## src/rtl/ps2_pkg.sv

```systemverilog
// Shared types and constants for the PS/2 receive path.
package ps2_pkg;

  localparam int PS2_DATA_BITS  = 8;
  localparam int PS2_FRAME_BITS = 11;

  typedef enum logic [1:0] {
    IDLE   = 2'd0,
    DATA   = 2'd1,
    PARITY = 2'd2,
    STOP   = 2'd3
  } ps2_state_t;

  // Odd parity holds when the byte plus its parity bit carry an odd number of ones.
  function automatic logic odd_parity_ok(input logic [PS2_DATA_BITS-1:0] d, input logic p);
    return ^{d, p};
  endfunction

endpackage

```

## src/rtl/ps2_input_filter.sv

```systemverilog
// Synchronizes the raw PS/2 pins, debounces the clock line and flags its falling edges.
module ps2_input_filter #(
  parameter int FILTER_LEN = 8
) (
  input  logic clk,
  input  logic reset,
  input  logic ps2_clk,
  input  logic ps2_data,
  output logic clk_filt,
  output logic fe,
  output logic data_sync
);

  localparam int CW = $clog2(FILTER_LEN + 1);

  logic [1:0]    clk_sync;
  logic [1:0]    data_sync_q;
  logic [CW-1:0] cnt;
  logic          clk_filt_d;

  // The filtered clock only follows the synced pin after FILTER_LEN samples in a row disagree with it.
  always_ff @(posedge clk or negedge reset) begin
    if (!reset) begin
      clk_sync    <= 2'b11;
      data_sync_q <= 2'b11;
      cnt         <= '0;
      clk_filt    <= 1'b1;
      clk_filt_d  <= 1'b1;
      fe          <= 1'b0;
    end else begin
      clk_sync    <= {clk_sync[0], ps2_clk};
      data_sync_q <= {data_sync_q[0], ps2_data};
      if (clk_sync[1] == clk_filt) begin
        cnt <= '0;
      end else if (cnt == CW'(FILTER_LEN - 1)) begin
        clk_filt <= clk_sync[1];
        cnt      <= '0;
      end else begin
        cnt <= cnt + 1'b1;
      end
      clk_filt_d <= clk_filt;
      fe         <= clk_filt_d & ~clk_filt;
    end
  end

  assign data_sync = data_sync_q[1];

endmodule

```

## src/rtl/ps2_rx_deserializer.sv

```systemverilog
// PS/2 device-to-host frame receiver: start, 8 data bits LSB first, odd parity, stop.
module ps2_rx_deserializer
  import ps2_pkg::*;
#(
  parameter int FILTER_LEN     = 8,
  parameter int TIMEOUT_CYCLES = 2000
) (
  input  logic                     clk,
  input  logic                     reset,
  input  logic                     ps2_clk,
  input  logic                     ps2_data,
  input  logic                     rx_en,
  output logic [PS2_DATA_BITS-1:0] data_out,
  output logic                     data_valid,
  output logic                     parity_err,
  output logic                     frame_err
);

  localparam int TW = $clog2(TIMEOUT_CYCLES + 1);

  logic fe;
  logic sdata;
  logic clk_filt_unused;

  ps2_state_t               state_q, state_d;
  logic [PS2_DATA_BITS-1:0] shreg_q, shreg_d;
  logic [2:0]               cnt_q, cnt_d;
  logic                     par_q, par_d;
  logic [TW-1:0]            timer_q, timer_d;
  logic [PS2_DATA_BITS-1:0] dout_d;
  logic                     dv_d, pe_d, fr_d;

  ps2_input_filter #(
    .FILTER_LEN(FILTER_LEN)
  ) u_filter (
    .clk      (clk),
    .reset    (reset),
    .ps2_clk  (ps2_clk),
    .ps2_data (ps2_data),
    .clk_filt (clk_filt_unused),
    .fe       (fe),
    .data_sync(sdata)
  );

  // Priority: rx_en abort, then a clock edge, then the idle-line timeout.
  always_comb begin
    state_d = state_q;
    shreg_d = shreg_q;
    cnt_d   = cnt_q;
    par_d   = par_q;
    dout_d  = data_out;
    dv_d    = 1'b0;
    pe_d    = 1'b0;
    fr_d    = 1'b0;
    timer_d = (state_q == IDLE || fe) ? '0 : timer_q + 1'b1;

    if (!rx_en) begin
      state_d = IDLE;
      shreg_d = '0;
      cnt_d   = '0;
      timer_d = '0;
    end else if (fe) begin
      unique case (state_q)
        IDLE: begin
          if (!sdata) begin
            state_d = DATA;
            cnt_d   = '0;
          end
        end
        DATA: begin
          shreg_d = {sdata, shreg_q[PS2_DATA_BITS-1:1]};
          cnt_d   = cnt_q + 1'b1;
          if (cnt_q == 3'(PS2_DATA_BITS - 1)) state_d = PARITY;
        end
        PARITY: begin
          par_d   = sdata;
          state_d = STOP;
        end
        STOP: begin
          state_d = IDLE;
          if (!sdata) begin
            fr_d = 1'b1;
          end else if (odd_parity_ok(shreg_q, par_q)) begin
            dout_d = shreg_q;
            dv_d   = 1'b1;
          end else begin
            pe_d = 1'b1;
          end
        end
        default: state_d = IDLE;
      endcase
    end else if (state_q != IDLE && timer_q == TW'(TIMEOUT_CYCLES)) begin
      state_d = IDLE;
      fr_d    = 1'b1;
      timer_d = '0;
    end
  end

  always_ff @(posedge clk or negedge reset) begin
    if (!reset) begin
      state_q    <= IDLE;
      shreg_q    <= '0;
      cnt_q      <= '0;
      par_q      <= 1'b0;
      timer_q    <= '0;
      data_out   <= '0;
      data_valid <= 1'b0;
      parity_err <= 1'b0;
      frame_err  <= 1'b0;
    end else begin
      state_q    <= state_d;
      shreg_q    <= shreg_d;
      cnt_q      <= cnt_d;
      par_q      <= par_d;
      timer_q    <= timer_d;
      data_out   <= dout_d;
      data_valid <= dv_d;
      parity_err <= pe_d;
      frame_err  <= fr_d;
    end
  end

endmodule

```

## config.mk

```make
export PLATFORM = asap7
export DESIGN_NAME = ps2_rx_deserializer
export DESIGN_NICKNAME = d
export VERILOG_FILES = /design/src/rtl/ps2_pkg.sv /design/src/rtl/ps2_input_filter.sv /design/src/rtl/ps2_rx_deserializer.sv
export SDC_FILE = /design/constraint.sdc
export NUM_CORES = 1
export LEC_CHECK = 0
export ABC_AREA = 1
export BUFFER_PORTS_ARGS = -buffer_cell BUFx2_ASAP7_75t_R
export CORE_ASPECT_RATIO = 1.4
export CORE_UTILIZATION = 55
export CORNER = WC
export CTS_BUF_LIST = BUFx8_ASAP7_75t_R
export DETAILED_ROUTE_END_ITERATION = 8
export GPL_ROUTABILITY_DRIVEN = 0
export HOLD_SLACK_MARGIN = 15.0
export PLACE_DENSITY = 0.78
export RECOVER_POWER = 25
export SYNTH_ARGS = -nofsm -noshare
export SYNTH_HDL_FRONTEND = slang
export SYNTH_SLANG_ARGS = --single-unit
```

## constraint.sdc

```tcl
# times in ps, capacitances in fF
create_clock -name clk -period 360 [get_ports clk]
set_input_delay 18 -clock clk [delete_from_list [all_inputs] [get_ports clk]]
set_output_delay 18 -clock clk [all_outputs]
set_load 5 [all_outputs]
```

After elaboration in Yosys (flattened, before gate mapping)

Cells that the tools add are included.
Widths: inputs -> output; s select.

Register bits after elaboration: 47
Word-level logic and storage cells: 80
Input bits: 5

Reduce and logical (&&, ||, !) cells: 11
Mux-type cells: 34
Add/sub/neg operators: 3
Bitwise operators: 3
Eq/ne operators: 14

Operators with widths:

| operator              | number |
|---|---|
| $mux 11               | 4 |
| $mux 8                | 3 |
| $mux 1                | 15 |
| $add 11x1->11 const B | 1 |
| $eq 11x11->1 const B  | 1 |
| $mux 2                | 5 |
| $mux 3                | 3 |
| $reduce_and 3->1      | 3 |
| $reduce_xor 9->1      | 1 |
| $mux 4                | 2 |
| $ne 4x4->1 const B    | 2 |
| $pmux 2 s4            | 1 |
| $ne 3x1->1 const B    | 2 |
| $pmux 3 s2            | 1 |
| $reduce_and 5->1      | 1 |
| $add 4x1->4 const B   | 1 |
| $eq 2x2->1 const B    | 2 |
| $eq 4x3->1 const B    | 1 |
| $ne 2x1->1 const B    | 2 |
| $reduce_and 2->1      | 2 |
| $add 3x1->3 const B   | 1 |
| $eq 3x3->1 const B    | 1 |
| $ne 3x3->1 const B    | 1 |
| $eq 2x1->1 const B    | 1 |
| 7 further kinds       | 8 |

Depth between registers and ports, before layout

Gate-level depths: netlist of the first run.

Depth after elaboration: 6
Depth in mapped cells: 8
Mapped depth without buffers: 8

Hierarchy

A second synthesis of the first run with hierarchy kept.

Cells, all modules: 245
Area total of the unflattened synthesis: 37.048 um^2

By module, submodules not included:

| module              | cells an instance | area each (um^2) | seq. area each (um^2) | times used |
|---|---|---|---|---|
| ps2_rx_deserializer | 210               | 30.574           | 13.647                | 1 |
| ps2_input_filter    | 35                | 6.474            | 4.170                 | 1 |

Worst setup path after synthesis of the first run

Ideal clock, no wire load.

Path type: register to register
From: register state_q[0]
To: register data_out[2]
Setup slack: -44.3 ps
Data arrival time: 368.2 ps
Data required time: 323.9 ps
Buffers on the path: 2
Stages on the path, launching flop included: 9
Cell sequence: DFFASRHQNx1 > INVx2 > NAND2x1 > OR4x1 > BUFx10 > AOI21x1 > BUFx12f > NAND2x2 > NAND2x2

Cells in the longest elaborated chain, start to end: 2

Ends and longest elaborated chain:

| what                       | RTL line                   | RTL |
|---|---|---|
| from (decl)                | ps2_rx_deserializer.sv:25  | `ps2_state_t state_q, state_d;` |
| from (signal assigned)     | ps2_rx_deserializer.sv:111 | `state_q <= state_d;` |
| $eq 2x2->1                 | ps2_rx_deserializer.sv:63  | `unique case (state_q)` |
| $reduce_and 5->1 (no line) | --                         |  |
| to (signal assigned)       | ps2_rx_deserializer.sv:116 | `data_out <= dout_d;` |
| to (decl)                  | ps2_rx_deserializer.sv:13  | `output logic [PS2_DATA_BITS-1:0] data_out,` |

No other way between the ends.
A chain may end at the register's enable or synchronous reset.

Final worst setup path of the first run

From: register par_q
To: register data_out[0]

Cells in the longest elaborated chain, start to end: 2

Ends and longest elaborated chain:

| what                       | RTL line                   | RTL |
|---|---|---|
| from (decl)                | ps2_rx_deserializer.sv:28  | `logic par_q, par_d;` |
| from (signal assigned)     | ps2_rx_deserializer.sv:114 | `par_q <= par_d;` |
| $reduce_xor 9->1           | ps2_pkg.sv:16              | `return ^{d, p};` |
| $reduce_and 5->1 (no line) | --                         |  |

No other way between the ends.

==> results of run 1 <==
cell usage in the layout (no fill, tap or decap), types with 4 or more instances in the layout:
master / instances
NOR2x1: 13
OR3x1: 4
XOR2x2: 4
AO21x1: 6
BUFx2: 52
INVx1: 43
AOI21x1: 4
OA21x2: 4
XOR2x1: 4
NAND2x2: 22
AND3x1: 14
BUFx8: 5
TIEHIx1: 47
AND2x2: 9
OAI21x1: 15
AO32x1: 9
INVx2: 5
NAND2x1: 14
BUFx3: 7
DFFASRHQNx1: 47
stage by stage:
step / hold WS, ps / TNS (ps) / power [mW]
after floorplan: -24.8 / -376 / 0.141
after global placement: 25.0 / -306 / 0.155
after detailed placement: 25.1 / -386 / 0.156
after CTS: 15.2 / -334 / 0.237
after global routing: 19.5 / -538 / 0.245
final: 11.7 / -331 / 0.237
area by class of cell:
class	count	area (um2)	area share, %
sequential	47	17.8	38.9
multi-input combinational	137	15.8	34.5
timing repair buffer	63	4.96	10.8
inverter	46	2.07	4.52
tie	47	2.06	4.49
tap	70	2.04	4.46
clock buffer	5	0.875	1.91
clock inverter	3	0.190	0.414
sequential cells by signal, summed over array words and instances (netlist names):
name	flops
u_filter.clk_filt_d	1
par_q	1
shreg_q	8
cnt_q	3
timer_q	11
u_filter.clk_filt	1
u_filter.cnt	4
u_filter.data_sync_q	2
u_filter.fe	1
data_valid	1
parity_err	1
frame_err	1
u_filter.clk_sync	2
data_out	8
state_q	2
worst min path at each step:
stage	from	endpoint	slack [ps]	cells past startpoint
floorplan	reset	u_filter.clk_filt$_DFFE_PN1P_	-25	0
global placement	ps2_clk	u_filter.clk_sync[0]$_DFF_PN1_	25	1
detailed placement	ps2_clk	u_filter.clk_sync[0]$_DFF_PN1_	25	1
CTS	reset	timer_q[7]$_DFF_PN0_	15	2
global route	reset	timer_q[7]$_DFF_PN0_	20	2
finish	reset	timer_q[7]$_DFF_PN0_	12	2
per-layer routing:
layer  vias to the layer above  routed length, um
M7                           -                  0
M6                           0                  0
M5                           0                 10
M4                          14                 29
M3                          75                302
M2                        1258                172
M1                         906                  -
critical path: cells and delay by family, from the launching register on:
family                 cells  cell delay (ps)
AO/OA/AOI/OAI              1               27
XOR/XNOR                   2              121
buffers and inverters      1               44
flip-flops                 1               98
AND/OR/NAND/NOR            4               79
report_power, final:
part | total [mW] | switching [mW] | internal [mW]
combinational | 0.0592 | 0.0325 | 0.0264
sequential | 0.0995 | 0.00977 | 0.0897
clock | 0.0780 | 0.0388 | 0.0391
cells in the mapped netlist:
master,count
AND2x2,10
AND3x1,14
AND3x2,1
AND4x1,1
AND5x1,1
AO21x1,6
AO32x1,9
AOI21x1,4
BUFx10,1
BUFx12f,1
BUFx2,11
DFFASRHQNx1,47
INVx1,44
INVx2,2
NAND2x1,21
NAND2x2,15
NAND3x1,4
NOR2x1,15
NOR2x2,1
OA21x2,4
OAI21x1,15
OR2x2,1
OR3x1,4
OR4x1,1
TIEHIx1,1
XNOR2x1,1
XNOR2x2,1
XOR2x1,4
XOR2x2,4
cell families (layout without fill, tap and decap cells):
| family | count (synthesis) | after routing | synth area share (%) |
|---|---|---|---|
| simple gates | 89 | 89 | 25.1 |
| buf+inv | 59 | 117 | 9.16 |
| flops | 47 | 47 | 49.3 |
| compound gates | 38 | 38 | 11.6 |
| xor+xnor | 10 | 10 | 4.64 |
| other cells | 1 | 47 | 0.121 |
timing repair:
item,in CTS,in global routing
gates cloned,1,0
endpoints found under the hold margin,26,0
hold buffers,7,0
setup buffers,3,4
resized for setup,8,4
setup endpoints to repair,14,17
pin swaps,15,12
==> summary.txt, run 1 <==
leakage power: 500 nW
nets: 352
Detailed Route WL: 515 um
clk sinks: 47
Clk Latency, worst-skew pair: 69 ps
GR Util M3: 16.1%
CP Data Arrival Time: 439 ps
failing checks: setup timing
DR vias: 2253
CP dominant cell by count: NAND2x2
fin util: 71.2%
H-tree depth: 2
total global-route track usage: 6.73%
TritonCTS clock tree: built
Synth Register Bits: 47
DR iter-0 viols: 51
clock buffer depth: 2
crit path cell chain: XOR2x1 -> XNOR2x2 -> NAND2x2 -> NAND3x1 -> AOI21x1 -> BUFx3 -> NAND2x2 -> NAND2x2
Hold WC Path Type: input port to asynchronous set/reset pin
setup ws final: -38.2 ps
Root Buffer: BUFx8
WS Path Type: flip-flop to flip-flop
Max VDD drop: 1600 uV
post-route design area: 45.8 um2
post-DR vias/cell: 5.39
cells after synthesis: 244
Req. time, crit path: 401 ps
Reg2Reg Setup Slack: -38 ps
area leader, netlist: DFFASRHQNx1
Cell Pwr Density: 5170 mW/mm2
row cnt: 35
worst-path fanout max: 4
vias in the first global route: 2188
placed cell area: 43.1 um2
number of remaining DRC errors: 0
CP peak stage delay: 98 ps
final setup vio count: 14
crit path launch: par_q$_DFFE_PN0P_
Die Y: 11.6 um
Slew @ Worst Pin: 219 ps
fill count: 330
Global Route M4 Usage: 1.87%
dpl hpwl: 408 um
R2R Path Start: par_q$_DFFE_PN0P_
r2r worst-path depth: 8
proportion of layout cells with a drive suffix above 1: 34.8%
M2 GRT Util: 12.2%
Pins Over Slew Limit: 0
Ys Warns: 1
Setup Skew: 3.64 ps
Core Box Area: 64.3 um2
cell area after synthesis: 36.1 um2
dpl ws: -45.4 ps
Setup crit end kind: flip-flop
drt wl/cell: 1.23 um
Synth top area share: 49.3%
Initial Util: 56.2%
CP max-delay cell: DFFASRHQNx1
Synth area leaders: DFFASRHQNx1 49%, NAND2x2 6.1%, INVx1 5.3%
slew margin rel.: 31.5%
Inserted Diodes: 0
pin count of the biggest net entering global routing: 32
first-pass GRT wire length: 902 um
antenna-violating nets left: 0
P&R area growth vs syn: 26.7%
Worst R2R End: data_out[0]$_DFFE_PN0P_
Avg Inst Size Synth: 0.148 um2
status: finished with violations
Unique masters post-synth: 29
Die Footprint: 103 um2
GRT Residual Overflow: 0
sequential area share after synthesis: 49.3%
IO buf count: 15
Die X: 8.85 um
placed cell count: 395
Tcrit/Tclk final: 111%
clock-pin transition on the worst setup and hold timing paths: 25 ps
Final Non-Filler Cells: 418
Setup crit end: data_out[0]$_DFFE_PN0P_
io pins: 16
gr busiest metal: M3
crit path time final: 398 ps
max cap viols: 0
RSZ-0062 raised after global routing: yes
CP Launch Type: flip-flop
Max Fclk: 2510 MHz
Final Hold Fails: 0
DR pass1 iterations: 3
CTS Buf Count: 5
(Power assumes the default switching activity.)
==> inputs of run 2 (changes only) <==
Settings changed: PLACE_DENSITY 0.78 to 0.75.
Clock period 360 ps to 480 ps, I/O delays scaled along.
==> run 2 against run 1 <==
The flow now finishes without violations. Global-route usage shrank 0.41 points. Clock power shrank 19%. Critical path type unchanged. Utilization shrank 5.6 points. Via count shrank 6.7%. Fmax shrank 7.6%. Routed wire length shrank 7.0%.
==> summary.txt, run 2 (synthesis gave the netlist of run 1 again) <==
CP Data Arrival Time: 471 ps (+32 ps)
dpl ws: 49.2 ps (+94.6 ps)
GR Util M3: 15.1% (-0.99 points)
CTS Buf Count: 5 (unchanged)
Req. time, crit path: 520 ps (+119 ps)
Detailed Route WL: 479 um (-7.0%)
WP buf/inv: 1 (unchanged)
leakage power: 409 nW (-18%)
Die X: 8.85 um (unchanged)
CP max-delay cell: DFFASRHQNx1
number of remaining DRC errors: 0 (unchanged)
post-route setup TNS: 0 ps (+331 ps)
M2 GRT Util: 11.4% (-0.84 points)
Initial Util: 56.2% (unchanged)
GRT Residual Overflow: 0 (unchanged)
Max Fclk: 2320 MHz (-7.6%)
dpl hpwl: 388 um (-4.8%)
Core Box Area: 64.3 um2 (unchanged)
Reg with most FFs: timer_q
Cell Pwr Density: 4110 mW/mm2 (-21%)
CP peak stage delay: 104 ps (+6 ps)
clock buffer depth: 2 (unchanged)
IO buf count: 15 (unchanged)
Clk Latency, worst-skew pair: 68 ps (about the same)
proportion of layout cells with a drive suffix above 1: 24.0% (-11 points)
setup ws final: 49.1 ps (+87.3 ps)
crit path time final: 431 ps (+32.7 ps)
clock-pin transition on the worst setup and hold timing paths: 25 ps (about the same)
status: completed
gr busiest metal: M3
max reg flops: 11 (unchanged)
DR vias: 2101 (-6.7%)
WS Path Type: flip-flop to flip-flop
Root Buffer: BUFx8
drt wl/cell: 1.25 um (+1.5%)
P&R area growth vs syn: 16.7%
total global-route track usage: 6.32% (-0.41 points)
Final Hold Fails: 0 (unchanged)
row cnt: 35 (unchanged)
CP Launch Type: flip-flop
Die Y: 11.6 um (unchanged)
TritonCTS clock tree: built
worst-path fanout max: 9 (+5)
H-tree depth: 2 (unchanged)
CP top delay family: XOR/XNOR gates
pin count of the biggest net entering global routing: 34 (+6.3%)
Hold WC Path Type: input port to flip-flop
Global Route M4 Usage: 1.99% (+0.12 points)
first-pass GRT wire length: 853 um (-5.4%)
nets: 317 (-9.9%)
Setup Skew: 3.32 ps (-0.315 ps)
max cap viols: 0 (unchanged)
DR iter-0 viols: 20 (-61%)
Pins Over Slew Limit: 0 (unchanged)
Inserted Diodes: 0 (unchanged)
RSZ-0062 raised after global routing: no
post-DR vias/cell: 5.49 (+1.8%)
CP dominant cell by count: NAND2x2
final setup vio count: 0 (-14)
Die Footprint: 103 um2 (unchanged)
Setup crit end kind: flip-flop
clk sinks: 47 (unchanged)
slew margin rel.: 32.1% (+0.62 points)
Resized cells post-CTS: 0 (-8)
vias in the first global route: 2089 (-4.5%)
top flop regs: timer_q: 11 flops, data_out: 8 flops, shreg_q: 8 flops
DR pass1 iterations: 2 (-1)
antenna-violating nets left: 0 (unchanged)
commonest non-fill, non-tap cells in the layout: 47 x DFFASRHQNx1, 47 x TIEHIx1, 44 x INVx1
Tcrit/Tclk final: 89.8% (-21 points)
crit path cell chain: XOR2x1 -> XNOR2x2 -> NOR2x1 -> OAI21x1 -> AOI21x1 -> BUFx3 -> NAND2x2 -> NAND2x2
Slew @ Worst Pin: 217 ps (-1.98 ps)
io pins: 16 (unchanged)
Max VDD drop: 2110 uV (+32%)
-- run 2: cell types whose count changed in the layout (fill, tap and decap cells not counted), sizes merged --
cell / previous run / this run
INV: 49 / 48
BUF: 68 / 34
-- run 2: per-stage QoR --
| stage | power, mW | area, um2 | util, % | hold WS (ps) | cells |
|---|---|---|---|---|---|
| 2_1_floorplan | 0.105 | 38.1 | - | -18.8 | 290 |
| 3_3_place_gp | 0.110 | 40.3 | 62.7 | 30.8 | 366 |
| 3_5_place_dp | 0.111 | 40.3 | 62.7 | 30.9 | 366 |
| 4_1_cts | 0.174 | 42.2 | 65.6 | 31.9 | 383 |
| 5_1_grt | 0.180 | 42.2 | 65.6 | 33.3 | 383 |
| 6_report | 0.173 | 42.2 | 65.6 | 31.8 | 383 |
-- run 2: timing repair --
item                                   4_1_cts  5_1_grt
endpoints found under the hold margin       16        0
setup buffers                                0        0
hold buffers                                 9        0
-- run 2: path summary, 6_finish.rpt --
check | startpoint | end | slack, ps | depth (start not counted)
setup / recovery | par_q$_DFFE_PN0P_ | data_out[3]$_DFFE_PN0P_ | 49 | 8
hold / removal | rx_en | frame_err$_DFF_PN0_ | 32 | 3
setup reg to reg | par_q$_DFFE_PN0P_ | data_out[3]$_DFFE_PN0P_ | 49 | 8
hold reg to reg | u_filter.data_sync_q[0]$_DFF_PN1_ | u_filter.data_sync_q[1]$_DFF_PN1_ | 66 | 1
max in group asynchronous | reset | timer_q[5]$_DFF_PN0_ | 361 | 4
min in group asynchronous | reset | u_filter.fe$_DFF_PN0_ | 35 | 4
-- run 2: worst reg2reg max path, delay by kind of cell (launching register included) --
| kind | cells | stage delay, ps |
|---|---|---|
| and+or+nand+nor | 3 | 81 |
| xor gates and xnor gates | 2 | 115 |
| DFF | 1 | 104 |
| AOI/OAI and AO/OA | 2 | 43 |
| buffers and inverters | 1 | 61 |
-- run 2: area by class of cell --
type / instances / area (um2)
fillers: 346 / 22.1
flip-flops and latches: 47 / 17.8
multi-input cells: 137 / 15.0
repair buffers: 28 / 2.06
tie cells: 47 / 2.06
inverters: 46 / 2.04
well taps: 70 / 2.04
clock buffers: 6 / 1.05
clock inverters: 2 / 0.131
-- run 2: where the power goes --
group / total (mW) / leakage, nW / switching (mW) / internal [mW]
sequential: 0.0749 / 90.8 / 0.00756 / 0.0672
clock: 0.0628 / 21.6 / 0.0284 / 0.0343
combinational: 0.0355 / 297 / 0.0213 / 0.0139
-- run 2: metal layers --
layer,routed length (um),vias up
M7,0,-
M6,0,0
M5,7,0
M4,34,8
M3,283,66
M2,154,1190
M1,-,837
==> inputs of run 3 (changes only) <==
Settings changed: BUFFER_PORTS_ARGS -buffer_cell BUFx2_ASAP7_75t_R to -buffer_cell BUFx4_ASAP7_75t_R, RECOVER_POWER 25 to 100.
==> run 3 against run 2 <==
Total power fell by 1.3%. Critical path type unchanged. Final area fell by 0.76%. Sequential power barely moved. Largest power group unchanged. Clock skew rose by 0.43 ps.
==> summary.txt, run 3 (synthesis gave the netlist of run 1 again) <==
status: completed
CP Launch Type: flip-flop
Flop pwr share: 43.8% (+0.5 points)
Inserted Diodes: 0 (unchanged)
max cap viols: 0 (unchanged)
Detailed Route WL: 492 um (+2.7%)
CTS Buf Count: 5 (unchanged)
commonest non-fill, non-tap cells in the layout: 47 x DFFASRHQNx1, 47 x TIEHIx1, 45 x INVx1
TritonCTS clock tree: built
GRT Residual Overflow: 0 (unchanged)
CP Data Arrival Time: 457 ps (-14 ps)
Reg2Reg Setup Slack: 61 ps (+12 ps)
pin count of the biggest net entering global routing: 30 (-12%)
max reg flops: 11 (unchanged)
NetSw: 0.0594 mW (+3.6%)
Gate power share: 20.9% (+0.4 points)
Cell Pwr Density: 4090 mW/mm2 (-0.54%)
DR pass1 iterations: 3 (+1)
CTS Hold Bufs: 7 (-2)
clock buffer depth: 2 (unchanged)
Clk Latency, worst-skew pair: 69 ps (about the same)
drt wl/cell: 1.29 um (+3.5%)
Tcrit/Tclk final: 87.3% (-2.5 points)
post-DR vias/cell: 5.49 (+0.17%)
proportion of layout cells with a drive suffix above 1: 20.3% (-3.6 points)
nets: 314 (-0.95%)
Max VDD drop: 1250 uV (-41%)
top flop regs: timer_q: 11 flops, data_out: 8 flops, shreg_q: 8 flops
first-pass GRT wire length: 872 um (+2.2%)
DR vias: 2088 (-0.62%)
clk sinks: 47 (unchanged)
io pins: 16 (unchanged)
leakage power: 422 nW (+3.2%)
switch share: 34.7% (+1.7 points)
fin util: 65.1% (-0.50 points)
H-tree depth: 2 (unchanged)
worst-path fanout max: 9 (unchanged)
post-route setup TNS: 0 ps (unchanged)
Resized cells post-CTS: 0 (unchanged)
RSZ-0062 raised after global routing: no
dpl hpwl: 375 um (-3.4%)
Req. time, crit path: 518 ps (-2 ps)
WS Path Type: flip-flop to flip-flop
P&R area growth vs syn: 15.8%
Die Footprint: 103 um2 (unchanged)
Max Fclk: 2390 MHz (+2.9%)
Root Buffer: BUFx8
DR iter-0 viols: 65 (+230%)
row cnt: 35 (unchanged)
final setup vio count: 0 (unchanged)
slew margin rel.: 35.9% (+3.8 points)
Pins Over Slew Limit: 0 (unchanged)
Reg with most FFs: timer_q
crit path time final: 419 ps (-12.0 ps)
Die Y: 11.6 um (unchanged)
total global-route track usage: 6.48% (+0.16 points)
Final Hold Fails: 0 (unchanged)
Initial Util: 56.2% (unchanged)
clock-pin transition on the worst setup and hold timing paths: 26 ps (about the same)
Slew @ Worst Pin: 205 ps (-12.2 ps)
Hold WC Path Type: input port to flip-flop
Setup crit end kind: flip-flop
antenna-violating nets left: 0 (unchanged)
Clock Power Share: 35.3% (-0.9 points)
Die X: 8.85 um (unchanged)
internal power: 0.111 mW (-3.8%)
Core Box Area: 64.3 um2 (unchanged)
setup bufs post-CTS: 0 (unchanged)
Setup Skew: 3.76 ps (+0.432 ps)
number of remaining DRC errors: 0 (unchanged)
vias in the first global route: 2106 (+0.81%)
IO buf count: 15 (unchanged)
[run 3: cell count changes in the layout (fill, tap and decap cells not counted), moves of 2 or more]
cell / delta
BUFx4: +14
NAND2x2: -7
NAND2x1: +7
BUFx2: -17
INVx2: -2
[run 3: worst max-delay path, cell delays in order (launching register included)]
cell and delay [ps]:
DFFASRHQNx1 108, INVx1 51, NAND2x1 30, OR4x1 65
BUFx2 62, OR3x1 57, OAI21x1 14
[run 3: layer usage]
| layer | up-vias | GRT usage (%) | routed length (um) |
|---|---|---|---|
| M7 | - | 0 | 0 |
| M6 | 0 | 0 | 0 |
| M5 | 0 | 2.84 | 14 |
| M4 | 13 | 1.54 | 38 |
| M3 | 87 | 15.0 | 284 |
| M2 | 1157 | 12.0 | 155 |
| M1 | 831 | - | - |
[run 3: layout make-up]
cell class	instances	area (um2)
clock buffer	5	0.875
clock inverter	3	0.233
fill	348	22.5
inverter	46	2.03
multi-input combinational	137	14.5
sequential	47	17.8
tap	70	2.04
tie	47	2.06
timing repair buffer	25	2.25
[run 3: path summary, 6_finish.rpt]
kind	from	end	cells past startpoint
max	state_q[1]$_DFFE_PN0P_	data_out[7]$_DFFE_PN0P_	6
min	ps2_clk	u_filter.clk_sync[0]$_DFF_PN1_	3
max reg2reg	state_q[1]$_DFFE_PN0P_	data_out[7]$_DFFE_PN0P_	6
min reg2reg	u_filter.clk_sync[0]$_DFF_PN1_	u_filter.clk_sync[1]$_DFF_PN1_	1
max in group asynchronous	reset	data_out[4]$_DFFE_PN0P_	4
min in group asynchronous	reset	shreg_q[1]$_DFFE_PN0P_	3
[run 3: stage by stage]
| stage | area, um2 | power, mW | setup slack (ps) | hold WS (ps) | cells |
|---|---|---|---|---|---|
| after floorplan | 38.1 | 0.105 | 75.7 | -18.8 | 290 |
| after global placement | 40.7 | 0.111 | 52.6 | 42.5 | 365 |
| after detailed placement | 40.7 | 0.111 | 48.3 | 42.6 | 365 |
| after CTS | 42.3 | 0.172 | 46.1 | 17.3 | 380 |
| after global routing | 41.8 | 0.178 | 42.7 | 16.1 | 380 |
| final | 41.8 | 0.171 | 61.1 | 18.3 | 380 |
[run 3: power groups by stage]
| stage | Clock [mW] | Combinational, mW | Sequential, mW |
|---|---|---|---|
| finish | 0.0603 | 0.0357 | 0.0749 |
| global route | 0.0642 | 0.0382 | 0.0754 |
| CTS | 0.0614 | 0.0360 | 0.0749 |
| detailed placement | 0 | 0.0352 | 0.0763 |
| global placement | 0 | 0.0344 | 0.0761 |
| floorplan | 0 | 0.0298 | 0.0753 |
